## src/rtl/nand_bm_pipe.sv

```systemverilog
// nand_bm_pipe: multi-channel N-input NAND with a runtime bubble mask, valid-tagged
// retiming pipeline and a saturating count of delivered samples.
module nand_bm_pipe #(
  parameter int N_IN = 3,
  parameter int CHANNELS = 4,
  parameter logic [N_IN-1:0] INV_MASK_INIT = N_IN'(3'b011),
  parameter int PIPE = 1
) (
  input  logic                     C,
  input  logic                     CLR_N,
  input  logic [CHANNELS*N_IN-1:0] I,
  input  logic                     I_VALID,
  input  logic [N_IN-1:0]          MASK_D,
  input  logic                     MASK_WE,
  input  logic                     CNT_CLR,
  output logic [CHANNELS-1:0]      O,
  output logic                     O_VALID,
  output logic [N_IN-1:0]          MASK_Q,
  output logic [15:0]              SAMPLE_CNT
);
  if (N_IN < 2) begin : g_bad_n_in
    $error("nand_bm_pipe: N_IN must be at least 2");
  end
  logic [N_IN-1:0]                mask_q, mask_d;
  logic [CHANNELS-1:0]            r;
  logic [PIPE-1:0][CHANNELS-1:0]  data_q, data_d;
  logic [PIPE-1:0]                vld_q, vld_d;
  logic [15:0]                    cnt_q, cnt_d;
  // Every stage captures only when its source is valid, so the last stage doubles as the hold register for O.
  always_comb begin
    r = '0;
    for (int k = 0; k < CHANNELS; k++) r[k] = ~&(I[k*N_IN +: N_IN] ^ mask_q);
    mask_d = MASK_WE ? MASK_D : mask_q;
    vld_d = '0;
    data_d = data_q;
    vld_d[0] = I_VALID;
    data_d[0] = I_VALID ? r : data_q[0];
    for (int s = 1; s < PIPE; s++) begin
      vld_d[s] = vld_q[s-1];
      data_d[s] = vld_q[s-1] ? data_q[s-1] : data_q[s];
    end
    cnt_d = CNT_CLR ? 16'd0 : (vld_d[PIPE-1] && cnt_q != 16'hFFFF) ? cnt_q + 16'd1 : cnt_q;
  end
  always_ff @(posedge C or negedge CLR_N) begin
    if (!CLR_N) begin
      mask_q <= INV_MASK_INIT;
      data_q <= '1;
      vld_q  <= '0;
      cnt_q  <= '0;
    end else begin
      mask_q <= mask_d;
      data_q <= data_d;
      vld_q  <= vld_d;
      cnt_q  <= cnt_d;
    end
  end
  assign O          = data_q[PIPE-1];
  assign O_VALID    = vld_q[PIPE-1];
  assign MASK_Q     = mask_q;
  assign SAMPLE_CNT = cnt_q;
endmodule

```

## config.mk

```make
export PLATFORM = ihp-sg13g2
export DESIGN_NAME = nand_bm_pipe
export DESIGN_NICKNAME = d
export VERILOG_FILES = /design/src/rtl/nand_bm_pipe.sv
export SDC_FILE = /design/constraint.sdc
export NUM_CORES = 1
export LEC_CHECK = 0
export BUFFER_PORTS_ARGS = -buffer_cell sg13g2_buf_2
export CAP_MARGIN = 5
export CORE_MARGIN = 25
export CORE_UTILIZATION = 57
export CTS_BUF_LIST = sg13g2_buf_8
export DETAILED_ROUTE_END_ITERATION = 8
export GPL_TIMING_DRIVEN = 0
export PLACE_DENSITY = 0.95
export REMOVE_ABC_BUFFERS = 1
export SLEW_MARGIN = 10
export SYNTH_ARGS = -nofsm -noshare
export SYNTH_HDL_FRONTEND = slang
export SYNTH_SLANG_ARGS = --single-unit
```

## constraint.sdc

```tcl
create_clock -name C -period 1.8 [get_ports C]
set_input_delay 0.27 -clock C [delete_from_list [all_inputs] [get_ports C]]
set_output_delay 0.27 -clock C [all_outputs]
set_load 0.05 [all_outputs]
```

==> metrics.md, run 1 <==
| Metric | Value |
|---|---|
| Synth top area cells | `dfrbpq_1, a21oi_1, xnor2_1` |
| #FFs+latches synth | `24` |
| Most common library cells after synthesis | `dfrbpq_1, a21oi_1, nor3_1` |
| HPWL Detailed | `4.40 mm` |
| Antenna cell count | `0` |
| Fin nets | `210` |
| Sequential area share after synthesis | `50.9%` |
| Synth top area share | `50.9%` |
| Slowest cell on crit path | `nand4_1` |
| CP top delay family | `simple AND/OR/NAND/NOR gates` |
| GRT overflow | `0` |
| Max VDD drop | `3.96 mV` |
| Final setup vio count | `0` |
| Distinct cell type count after synthesis | `27` |
| Yosys warns | `1` |
| Nature of the critical path endpoint | `register` |
| Setup Skew | `0.00252 ns` |
| Worst slew margin | `85.3%` |
| Leak Pwr | `78.7 nW` |
| Ratio of cells with drive above 1 in the final layout | `a little over a quarter` |
| Crit path cell chain | `buf_2, buf_1, nand4_1, nor4_2, and3_1, mux2_1` |
| Tapcells | `0` |
| R2R cell count | `4` |
| Worst r2r src | `SAMPLE_CNT[0]` |
| CTS Root Cell | `buf_8` |
| Worst EP arrival | `~1.5 ns` |
| Mean Syn Cell Area | `16.9 um^2` |
| Setup TNS after final layout | `0 ns` |
| Post-Syn Instances | `137` |
| FMAX | `~680 MHz` |
| DR vias | `1214` |
| Largest net degree at the start of global routing | `9` |
| Final hold violations | `0` |
| Setup bufs post-CTS | `0` |
| CORE AREA | `around 0.0038 mm^2` |
| WL final | `5.39 mm` |
| Worst setup SP type | `primary input` |
| Clock tree buffer depth | `2` |
| Post-route minimum period | `1.46 ns` |
| Antenna-violating nets left | `0` |
| Most frequent cell after synthesis | `dfrbpq_1` |
| Initial Util | `around 61%` |
| Drt pass-1 iters | `4` |
| Run status | `finished, final reports clean` |
| Setup slack, reg-to-reg | `between 0.4 and 0.5 ns` |
| Hold Crit Depth | `2` |
| Htree depth | `2` |
| CP bufs+invs | `2` |
| First-pass GRT wire length | `around 8 mm` |
| Num CTS Buffers | `5` |
| DR vias/cell | `6.46` |
| WL/cell | `between 20 and 30 um` |
| Hold wc startpoint | `MASK_D[1]` |
| DIE WIDTH | `114 um` |
| Most used DFF post-synth | `dfrbpq_1` |
| Worst path max stage delay | `0.38 ns` |
| Fin. max-slew vios | `0` |
| GRT Util Overall | `approximately 6%` |
| Crit share post-route | `about four fifths` |
| Power per cell area | `430 mW/mm^2` |
| Number of port buffers | `43` |
| CTS tree | `built` |
| Placed instance area | `0.00270 mm^2` |
| Crit Path Class | `primary input to register` |
| Vias in the first global route | `1146` |
| Max cap viols | `0` |
| CP required | `1.82 ns` |
| RSZ-0062 raised after global routing | `no` |
| Clock Latency Late Sink | `between 0.1 and 0.15 ns` |
| Final setup margin | `0.339 ns` |
| Core Rows | `16` |
| Max-fanout violation count | `0` |
| Area delta synth->final | `21.8%` |
| Pre-CTS WS | `0.220 ns` |
| Io pins | `44` |
| CP max FO | `8` |
| Hold Path Sink | `MASK_Q[1]` |
| Slew at the pin closest to its max-slew limit | `approximately 0.37 ns` |
| Post-CTS Resized | `0` |
| Largest area contributor in the netlist | `dfrbpq_1` |
| Mapped cell area | `0.00231 mm^2` |
| Clock sinks | `24` |
| Hold_buf cts | `0` |
| Reg clk slew, reported paths | `0.03 ns` |
| FF-to-FF End | `SAMPLE_CNT[13]` |
| Die H | `114 um` |
| RD Place Congestion | `0.516` |
| Initial antenna violation count | `0` |
| Design area | `0.00281 mm^2` |
| Die ar. | `0.0129 mm^2` |
| DR iter-0 viols | `144` |
| DRC Markers | `0` |
| Hold crit path type | `primary input to register` |
-- final cells by class --
type | count | area, um^2
clock buffer | 5 | 118
sequential | 24 | 1180
timing repair buffer | 54 | 470
multi-input combinational | 95 | 996
inverter | 10 | 54.4
fill | 174 | 989
-- stage by stage --
step	instances	total power, mW	hold WS [ns]	util [%]
floorplan	129	0.826	0.302	-
global placement	172	0.874	0.291	68.8
detailed placement	183	0.885	0.295	70.9
CTS	188	1.21	0.260	74.0
global route	188	1.24	0.264	74.0
finish	188	1.21	0.264	74.0
-- registers in the layout, indices dropped and copies added, names as in the netlist --
signal      cells
SAMPLE_CNT     16
O               4
MASK_Q          3
O_VALID         1
-- how the worst max path moves through the flow --
stage                     cells past startpoint  slack [ns]              to          start
final                                         6        0.34  SAMPLE_CNT[13]        I_VALID
after detailed placement                      6        0.22  SAMPLE_CNT[13]        I_VALID
after CTS                                     6        0.36  SAMPLE_CNT[13]        I_VALID
after global placement                        4        0.39   SAMPLE_CNT[4]  SAMPLE_CNT[8]
after global routing                          6        0.25  SAMPLE_CNT[13]        I_VALID
after floorplan                               4        0.38   SAMPLE_CNT[4]  SAMPLE_CNT[7]
-- metal layers --
layer	GRT usage, %	up-vias	routed length, um
Metal2	16.8	547	3070
Metal4	0.263	0	370
Metal5	0	-	0
Metal1	-	600	-
Metal3	7.65	67	1950
-- kinds of logic after synthesis --
family                 share of synthesized area [%]
multiplexers                                    2.36
buffers and inverters                           5.97
AND/OR/NAND/NOR                                 25.0
flip-flops                                      50.9
AO/OA/AOI/OAI                                   8.25
XOR/XNOR                                        7.54
-- cells in the final DEF (no fill, tap or decap), types with 6 or more instances in the layout --
cell      count
nor2b_1       7
buf_1        11
buf_2        43
dfrbpq_1     24
nor2_1       10
a21oi_1      15
o21ai_1       6
nor3_1       12
inv_1        10
xnor2_1       8
nand4_1       9
-- power by group --
group,switching [mW],internal [mW]
Sequential,0.0132,0.744
Clock,0.127,0.205
Combinational,0.0766,0.0443
Total,0.217,0.993
No activity file was read; power rests on OpenSTA's default activity.
==> run 2: changes to the inputs <==
--- a/config.mk
+++ b/config.mk
@@ -8,11 +8,11 @@
 export BUFFER_PORTS_ARGS = -buffer_cell sg13g2_buf_2
 export CAP_MARGIN = 5
 export CORE_MARGIN = 25
-export CORE_UTILIZATION = 57
+export CORE_UTILIZATION = 48
 export CTS_BUF_LIST = sg13g2_buf_8
 export DETAILED_ROUTE_END_ITERATION = 8
 export GPL_TIMING_DRIVEN = 0
-export PLACE_DENSITY = 0.95
+export PLACE_DENSITY = 0.86
 export REMOVE_ABC_BUFFERS = 1
 export SLEW_MARGIN = 10
 export SYNTH_ARGS = -nofsm -noshare
==> constraint.sdc (replaced) <==
create_clock -name C -period 1.3 [get_ports C]
set_input_delay 0.195 -clock C [delete_from_list [all_inputs] [get_ports C]]
set_output_delay 0.195 -clock C [all_outputs]
set_load 0.05 [all_outputs]
==> run 2 against run 1 <==
  * Final cell count up 3.2%
  * Count of clock-buffer cells in the layout unchanged
  * Die area up 10%
  * Global-route usage down 0.55 points
  * Largest power group unchanged
  * Power up 38%
  * Highest routed layer unchanged
  * Design area up 2.5%
  * Critical path type unchanged
  * Clock skew down 0.0011 ns
  * Setup slack worse by 0.25 ns
  * Critical path depth up 2
  * Clock power up 37%
  * First-iteration DRC count down 31%
==> metrics.md, run 2 (synthesized netlist as in run 1, its figures left out) <==
| Metric | Value |
|---|---|
| Pre-CTS WS | `-0.286 ns` |
| Metal4 wire length | `between 200 and 300 um` |
| Max FFs per register | `16` |
| Hold Worst Slack | `0.185 ns` |
| CTS tree | `built` |
| Antenna-violating nets left | `0` |
| GRT Util Overall | `between 5 and 6%` |
| GRT overflow | `0` |
| Fin cells | `194` |
| Initial antenna violation count | `0` |
| FF/Latch Area | `0.00118 mm^2` |
| DR vias/cell | `roughly 6.2` |
| CP max FO | `8` |
| Num CTS Buffers | `5` |
| Drt pass-1 iters | `4` |
| DR vias | `1212` |
| Htree depth | `2` |
| Final hold violations | `0` |
| Highest routing layer actually used | `Metal4` |
| Crit Path Class | `primary input to register` |
| Tapcells | `0` |
| CORE AREA | `around 0.0044 mm^2` |
| HPWL Detailed | `~4.3 mm` |
| DR iter-0 viols | `100` |
| Crit share post-route | `93.0%` |
| Worst setup SP type | `primary input` |
| Dpl cells | `184` |
| Worst slew margin | `88.9%` |
| Final setup vio count | `0` |
| Initial Util | `52.4%` |
| # fillers | `222` |
| Ratio of cells with drive above 1 in the final layout | `27.3%` |
| Number of port buffers | `43` |
| Fin nets | `216` |
| Fin. max-slew vios | `0` |
| DRC Markers | `0` |
| Most frequent cells in the layout | `buf_2, dfrbpq_1, a21oi_1, buf_1, nor3_1` |
| Setup Skew | `0.00145 ns` |
| Slew at the pin closest to its max-slew limit | `0.277 ns` |
| WL final | `5.22 mm` |
| Clock tree buffer depth | `2` |
| Antenna cell count | `0` |
| Core Rows | `17` |
| Die ar. | `0.0142 mm^2` |
| Max VDD drop | `around 4.5 mV` |
| RSZ-0062 raised after global routing | `no` |
| Metal3 WL | `2.06 mm` |
| FMAX | `827 MHz` |
| Io pins | `between 40 and 50` |
| Nature of the critical path endpoint | `register` |
| Clock sinks | `24` |
| Post-route minimum period | `1.21 ns` |
| RD Place Congestion | `around 0.55` |
| First-pass GRT wire length | `about 8.2 mm` |
| Hold_buf cts | `0` |
| Die H | `between 100 and 150 um` |
| Setup TNS after final layout | `0 ns` |
| Reg clk slew, reported paths | `approximately 0.030 ns` |
| CTS Root Cell | `buf_8` |
| Run status | `finished, final reports clean` |
| Clock Latency Late Sink | `0.14 ns` |
| Worst EP arrival | `1.23 ns` |
| Footprint of the multi-input gates | `0.00101 mm^2` |
| Area delta synth->final | `24.8%` |
| Max cap viols | `0` |
| WL/cell | `about 27 um` |
| DIE WIDTH | `roughly 120 um` |
| CP required | `1.32 ns` |
| Largest net degree at the start of global routing | `9` |
| Metal2 Routed Length | `2.86 mm` |
| Vias in the first global route | `1183` |
| Power per cell area | `between 500 and 600 mW/mm^2` |
| Hold crit path type | `primary input to register` |
| Util after Layout | `65.4%` |
| Final setup margin | `0.0909 ns` |
| Most common cell after layout, fill and taps aside | `buf_2` |
| Max-fanout violation count | `0` |
| Leak Pwr | `112 nW` |
-- run 2: cell types whose count changed in the layout (fill, tap and decap cells not counted), sizes merged --
cell	before	now
buf	59	65
-- run 2: area by class of cell --
cell class | instances | share of cell area, %
sequential | 24 | 40.8
inverter | 10 | 1.89
timing repair buffer | 60 | 18.3
clock buffer | 5 | 4.09
multi-input combinational | 95 | 34.9
-- run 2: per-stage QoR --
| step | power [mW] | area (um^2) |
|---|---|---|
| finish | 1.67 | 2880 |
| global route | 1.73 | 2880 |
| CTS | 1.68 | 2850 |
| detailed placement | 1.23 | 2700 |
| global placement | 1.21 | 2620 |
| floorplan | 1.14 | 2230 |
-- run 2: worst paths after layout --
path	startpoint	end	slack [ns]	depth (start not counted)
max	I_VALID	SAMPLE_CNT[13]	0.09	8
min	MASK_D[0]	MASK_Q[0]	0.19	2
max reg2reg	SAMPLE_CNT[6]	SAMPLE_CNT[13]	0.10	4
min reg2reg	O[1]	O[1]	0.30	2
max in group asynchronous	CLR_N	O_VALID	0.60	3
min in group asynchronous	CLR_N	SAMPLE_CNT[6]	0.40	2
-- run 2: report_power, final --
part	switching [mW]	internal, mW
clock network	0.172	0.283
registers	0.0187	1.03
logic	0.105	0.0628
-- run 2: timing repair --
action	in CTS	in global routing
gates resized for setup	1	2
cloned	0	0
setup buffers	2	3
pin swaps	1	1
setup endpoints to repair	9	9
-- run 2: critical path, stage by stage --
cell     delay (ns)
buf_2          0.05
buf_1          0.10
buf_4          0.13
nand4_1        0.11
buf_4          0.12
nor4_2         0.17
and3_1         0.19
mux2_1         0.16
-- run 2: per-layer routing --
metal | up-vias | track usage [%]
Metal1 | 607 | -
Metal2 | 562 | 14.6
Metal3 | 43 | 7.39
Metal4 | 0 | 0.198
Metal5 | - | 0
==> run 3: changes to the inputs <==
--- a/config.mk
+++ b/config.mk
@@ -7,7 +7,6 @@
 export LEC_CHECK = 0
 export BUFFER_PORTS_ARGS = -buffer_cell sg13g2_buf_2
 export CAP_MARGIN = 5
-export CORE_MARGIN = 25
 export CORE_UTILIZATION = 48
 export CTS_BUF_LIST = sg13g2_buf_8
 export DETAILED_ROUTE_END_ITERATION = 8
==> run 3 against run 2 <==
  * Sequential share of layout area rose by 0.47 points
  * Critical path type unchanged
  * Clock power barely moved
  * Via count fell by 2.0%
  * Die area fell by 24%
==> metrics.md, run 3 (synthesized netlist as in run 1, its figures left out) <==
| Metric | Value |
|---|---|
| Die ar. | `0.0109 mm^2` |
| Hold wc startpoint | `MASK_D[1]` |
| DIE WIDTH | `104 um` |
| Max VDD drop | `around 4.8 mV` |
| Hold Crit Depth | `2` |
| RD Place Congestion | `0.547` |
| Fin. max-slew vios | `0` |
| First-pass GRT wire length | `7.70 mm` |
| Post-CTS Resized | `0` |
| Reg clk slew, reported paths | `0.03 ns` |
| Number of port buffers | `43` |
| Comb pwr share | `9.9%` |
| Worst slew margin | `89.6%` |
| Setup slack, reg-to-reg | `0.13 ns` |
| Pre-CTS WS | `-0.200 ns` |
| Area delta synth->final | `23.4%` |
| CP max FO | `8` |
| Setup Skew | `around 0.0017 ns` |
| Sequential Power Share | `62.9%` |
| Final setup vio count | `0` |
| Slew at the pin closest to its max-slew limit | `roughly 0.26 ns` |
| Switching Share | `17.5%` |
| Largest net degree at the start of global routing | `9` |
| Max cap viols | `0` |
| DR vias | `1188` |
| Drt pass-1 iters | `4` |
| Final hold violations | `0` |
| Hold Worst Slack | `0.186 ns` |
| Max-fanout violation count | `0` |
| GRT Util Overall | `6.60%` |
| Crit Path Class | `primary input to register` |
| CTS tree | `built` |
| Run status | `finished, final reports clean` |
| Clock Power Share | `27.2%` |
| FMAX | `roughly 850 MHz` |
| Worst setup SP type | `primary input` |
| Switch Pwr | `292 uW` |
| Tapcells | `0` |
| Io pins | `44` |
| # fillers | `242` |
| Antenna cell count | `0` |
| R2R cell count | `4` |
| Most common cell after layout, fill and taps aside | `buf_2` |
| Nature of the critical path endpoint | `register` |
| DR iter-0 viols | `between 100 and 150` |
| Post-route minimum period | `1.18 ns` |
| Die H | `104 um` |
| DR vias/cell | `6.19` |
| Int Power | `~1.4 mW` |
| Worst EP arrival | `1.21 ns` |
| Leak Pwr | `111 nW` |
| CTS Root Cell | `buf_8` |
| Ratio of cells with drive above 1 in the final layout | `between 20% and 30%` |
| DRC Markers | `0` |
| Most frequent cells in the layout | `buf_2, dfrbpq_1, a21oi_1` |
| CORE AREA | `0.00441 mm^2` |
| Initial Util | `52.4%` |
| HPWL Detailed | `3.89 mm` |
| WL final | `roughly 4.8 mm` |
| Hold crit path type | `primary input to register` |
| FF-to-FF End | `SAMPLE_CNT[13]` |
| Clock sinks | `24` |
| Htree depth | `2` |
| Power per cell area | `585 mW/mm^2` |
| Core Rows | `17` |
| Dpl cells | `183` |
| Num CTS Buffers | `5` |
| Clock Latency Late Sink | `0.14 ns` |
| GRT overflow | `0` |
| CP required | `1.32 ns` |
| Clock tree buffer depth | `2` |
| Fin nets | `around 210` |
| Final setup margin | `0.117 ns` |
| Fin cells | `192` |
| Worst r2r src | `SAMPLE_CNT[4]` |
| Antenna-violating nets left | `0` |
| Hold Path Sink | `MASK_Q[1]` |
| Max FFs per register | `16` |
| Initial antenna violation count | `0` |
| Vias in the first global route | `1164` |
| WL/cell | `25.1 um` |
| Crit share post-route | `91.0%` |
| Hold_buf cts | `0` |
## run 3: worst max-delay path by stage
stage	from	end	slack, ns
finish	I_VALID	SAMPLE_CNT[13]	0.12
global route	SAMPLE_CNT[7]	SAMPLE_CNT[1]	-0.007
CTS	SAMPLE_CNT[7]	SAMPLE_CNT[4]	0.12
detailed placement	I_VALID	SAMPLE_CNT[13]	-0.20
global placement	SAMPLE_CNT[7]	SAMPLE_CNT[1]	-0.15
floorplan	SAMPLE_CNT[7]	SAMPLE_CNT[4]	-0.12
## run 3: critical path: stages
cell	delay (ns)
buf_2	0.07
buf_1	0.16
nand4_1	0.13
buf_4	0.12
nor4_2	0.18
and3_1	0.18
mux2_1	0.16
## run 3: final cells by class
cell class                      instances  area (um^2)  share of cell area (%)
Clock buffer                            5          118                    4.14
Inverter                               10         54.4                    1.91
Multi-Input combinational cell         95          996                    34.9
Sequential cell                        24         1180                    41.2
Timing Repair Buffer                   58          506                    17.8
## run 3: layer usage
layer	global-route usage, %	share of wire (%)	vias to the layer above	wire [um]
Metal5	0	0	-	0
Metal4	0	2.3	0	113
Metal3	8.91	40	30	1910
Metal2	18.8	58	552	2790
Metal1	-	-	606	-
## run 3: through the flow
stage          util, %  area, um^2  TNS [ns]  total power [mW]
2_1_floorplan        -        2230    -0.954              1.14
3_3_place_gp      59.3        2620     -1.20              1.21
3_5_place_dp      61.1        2700     -1.21              1.22
4_1_cts           64.3        2840         0              1.68
5_1_grt           64.6        2850  -0.00738              1.72
6_report          64.6        2850         0              1.67
## run 3: power by group through the flow
| stage | logic (mW) | registers [mW] | clock network [mW] |
|---|---|---|---|
| 2_1_floorplan | 0.0753 | 1.07 | 0 |
| 3_3_place_gp | 0.153 | 1.06 | 0 |
| 3_5_place_dp | 0.165 | 1.06 | 0 |
| 4_1_cts | 0.165 | 1.05 | 0.464 |
| 5_1_grt | 0.176 | 1.05 | 0.489 |
| 6_report | 0.164 | 1.05 | 0.454 |
## run 3: timing repair
action | 4_1_cts | 5_1_grt
pin swaps | 1 | 1
setup buffers | 2 | 2
setup endpoints to repair | 3 | 4
cloned | 0 | 0
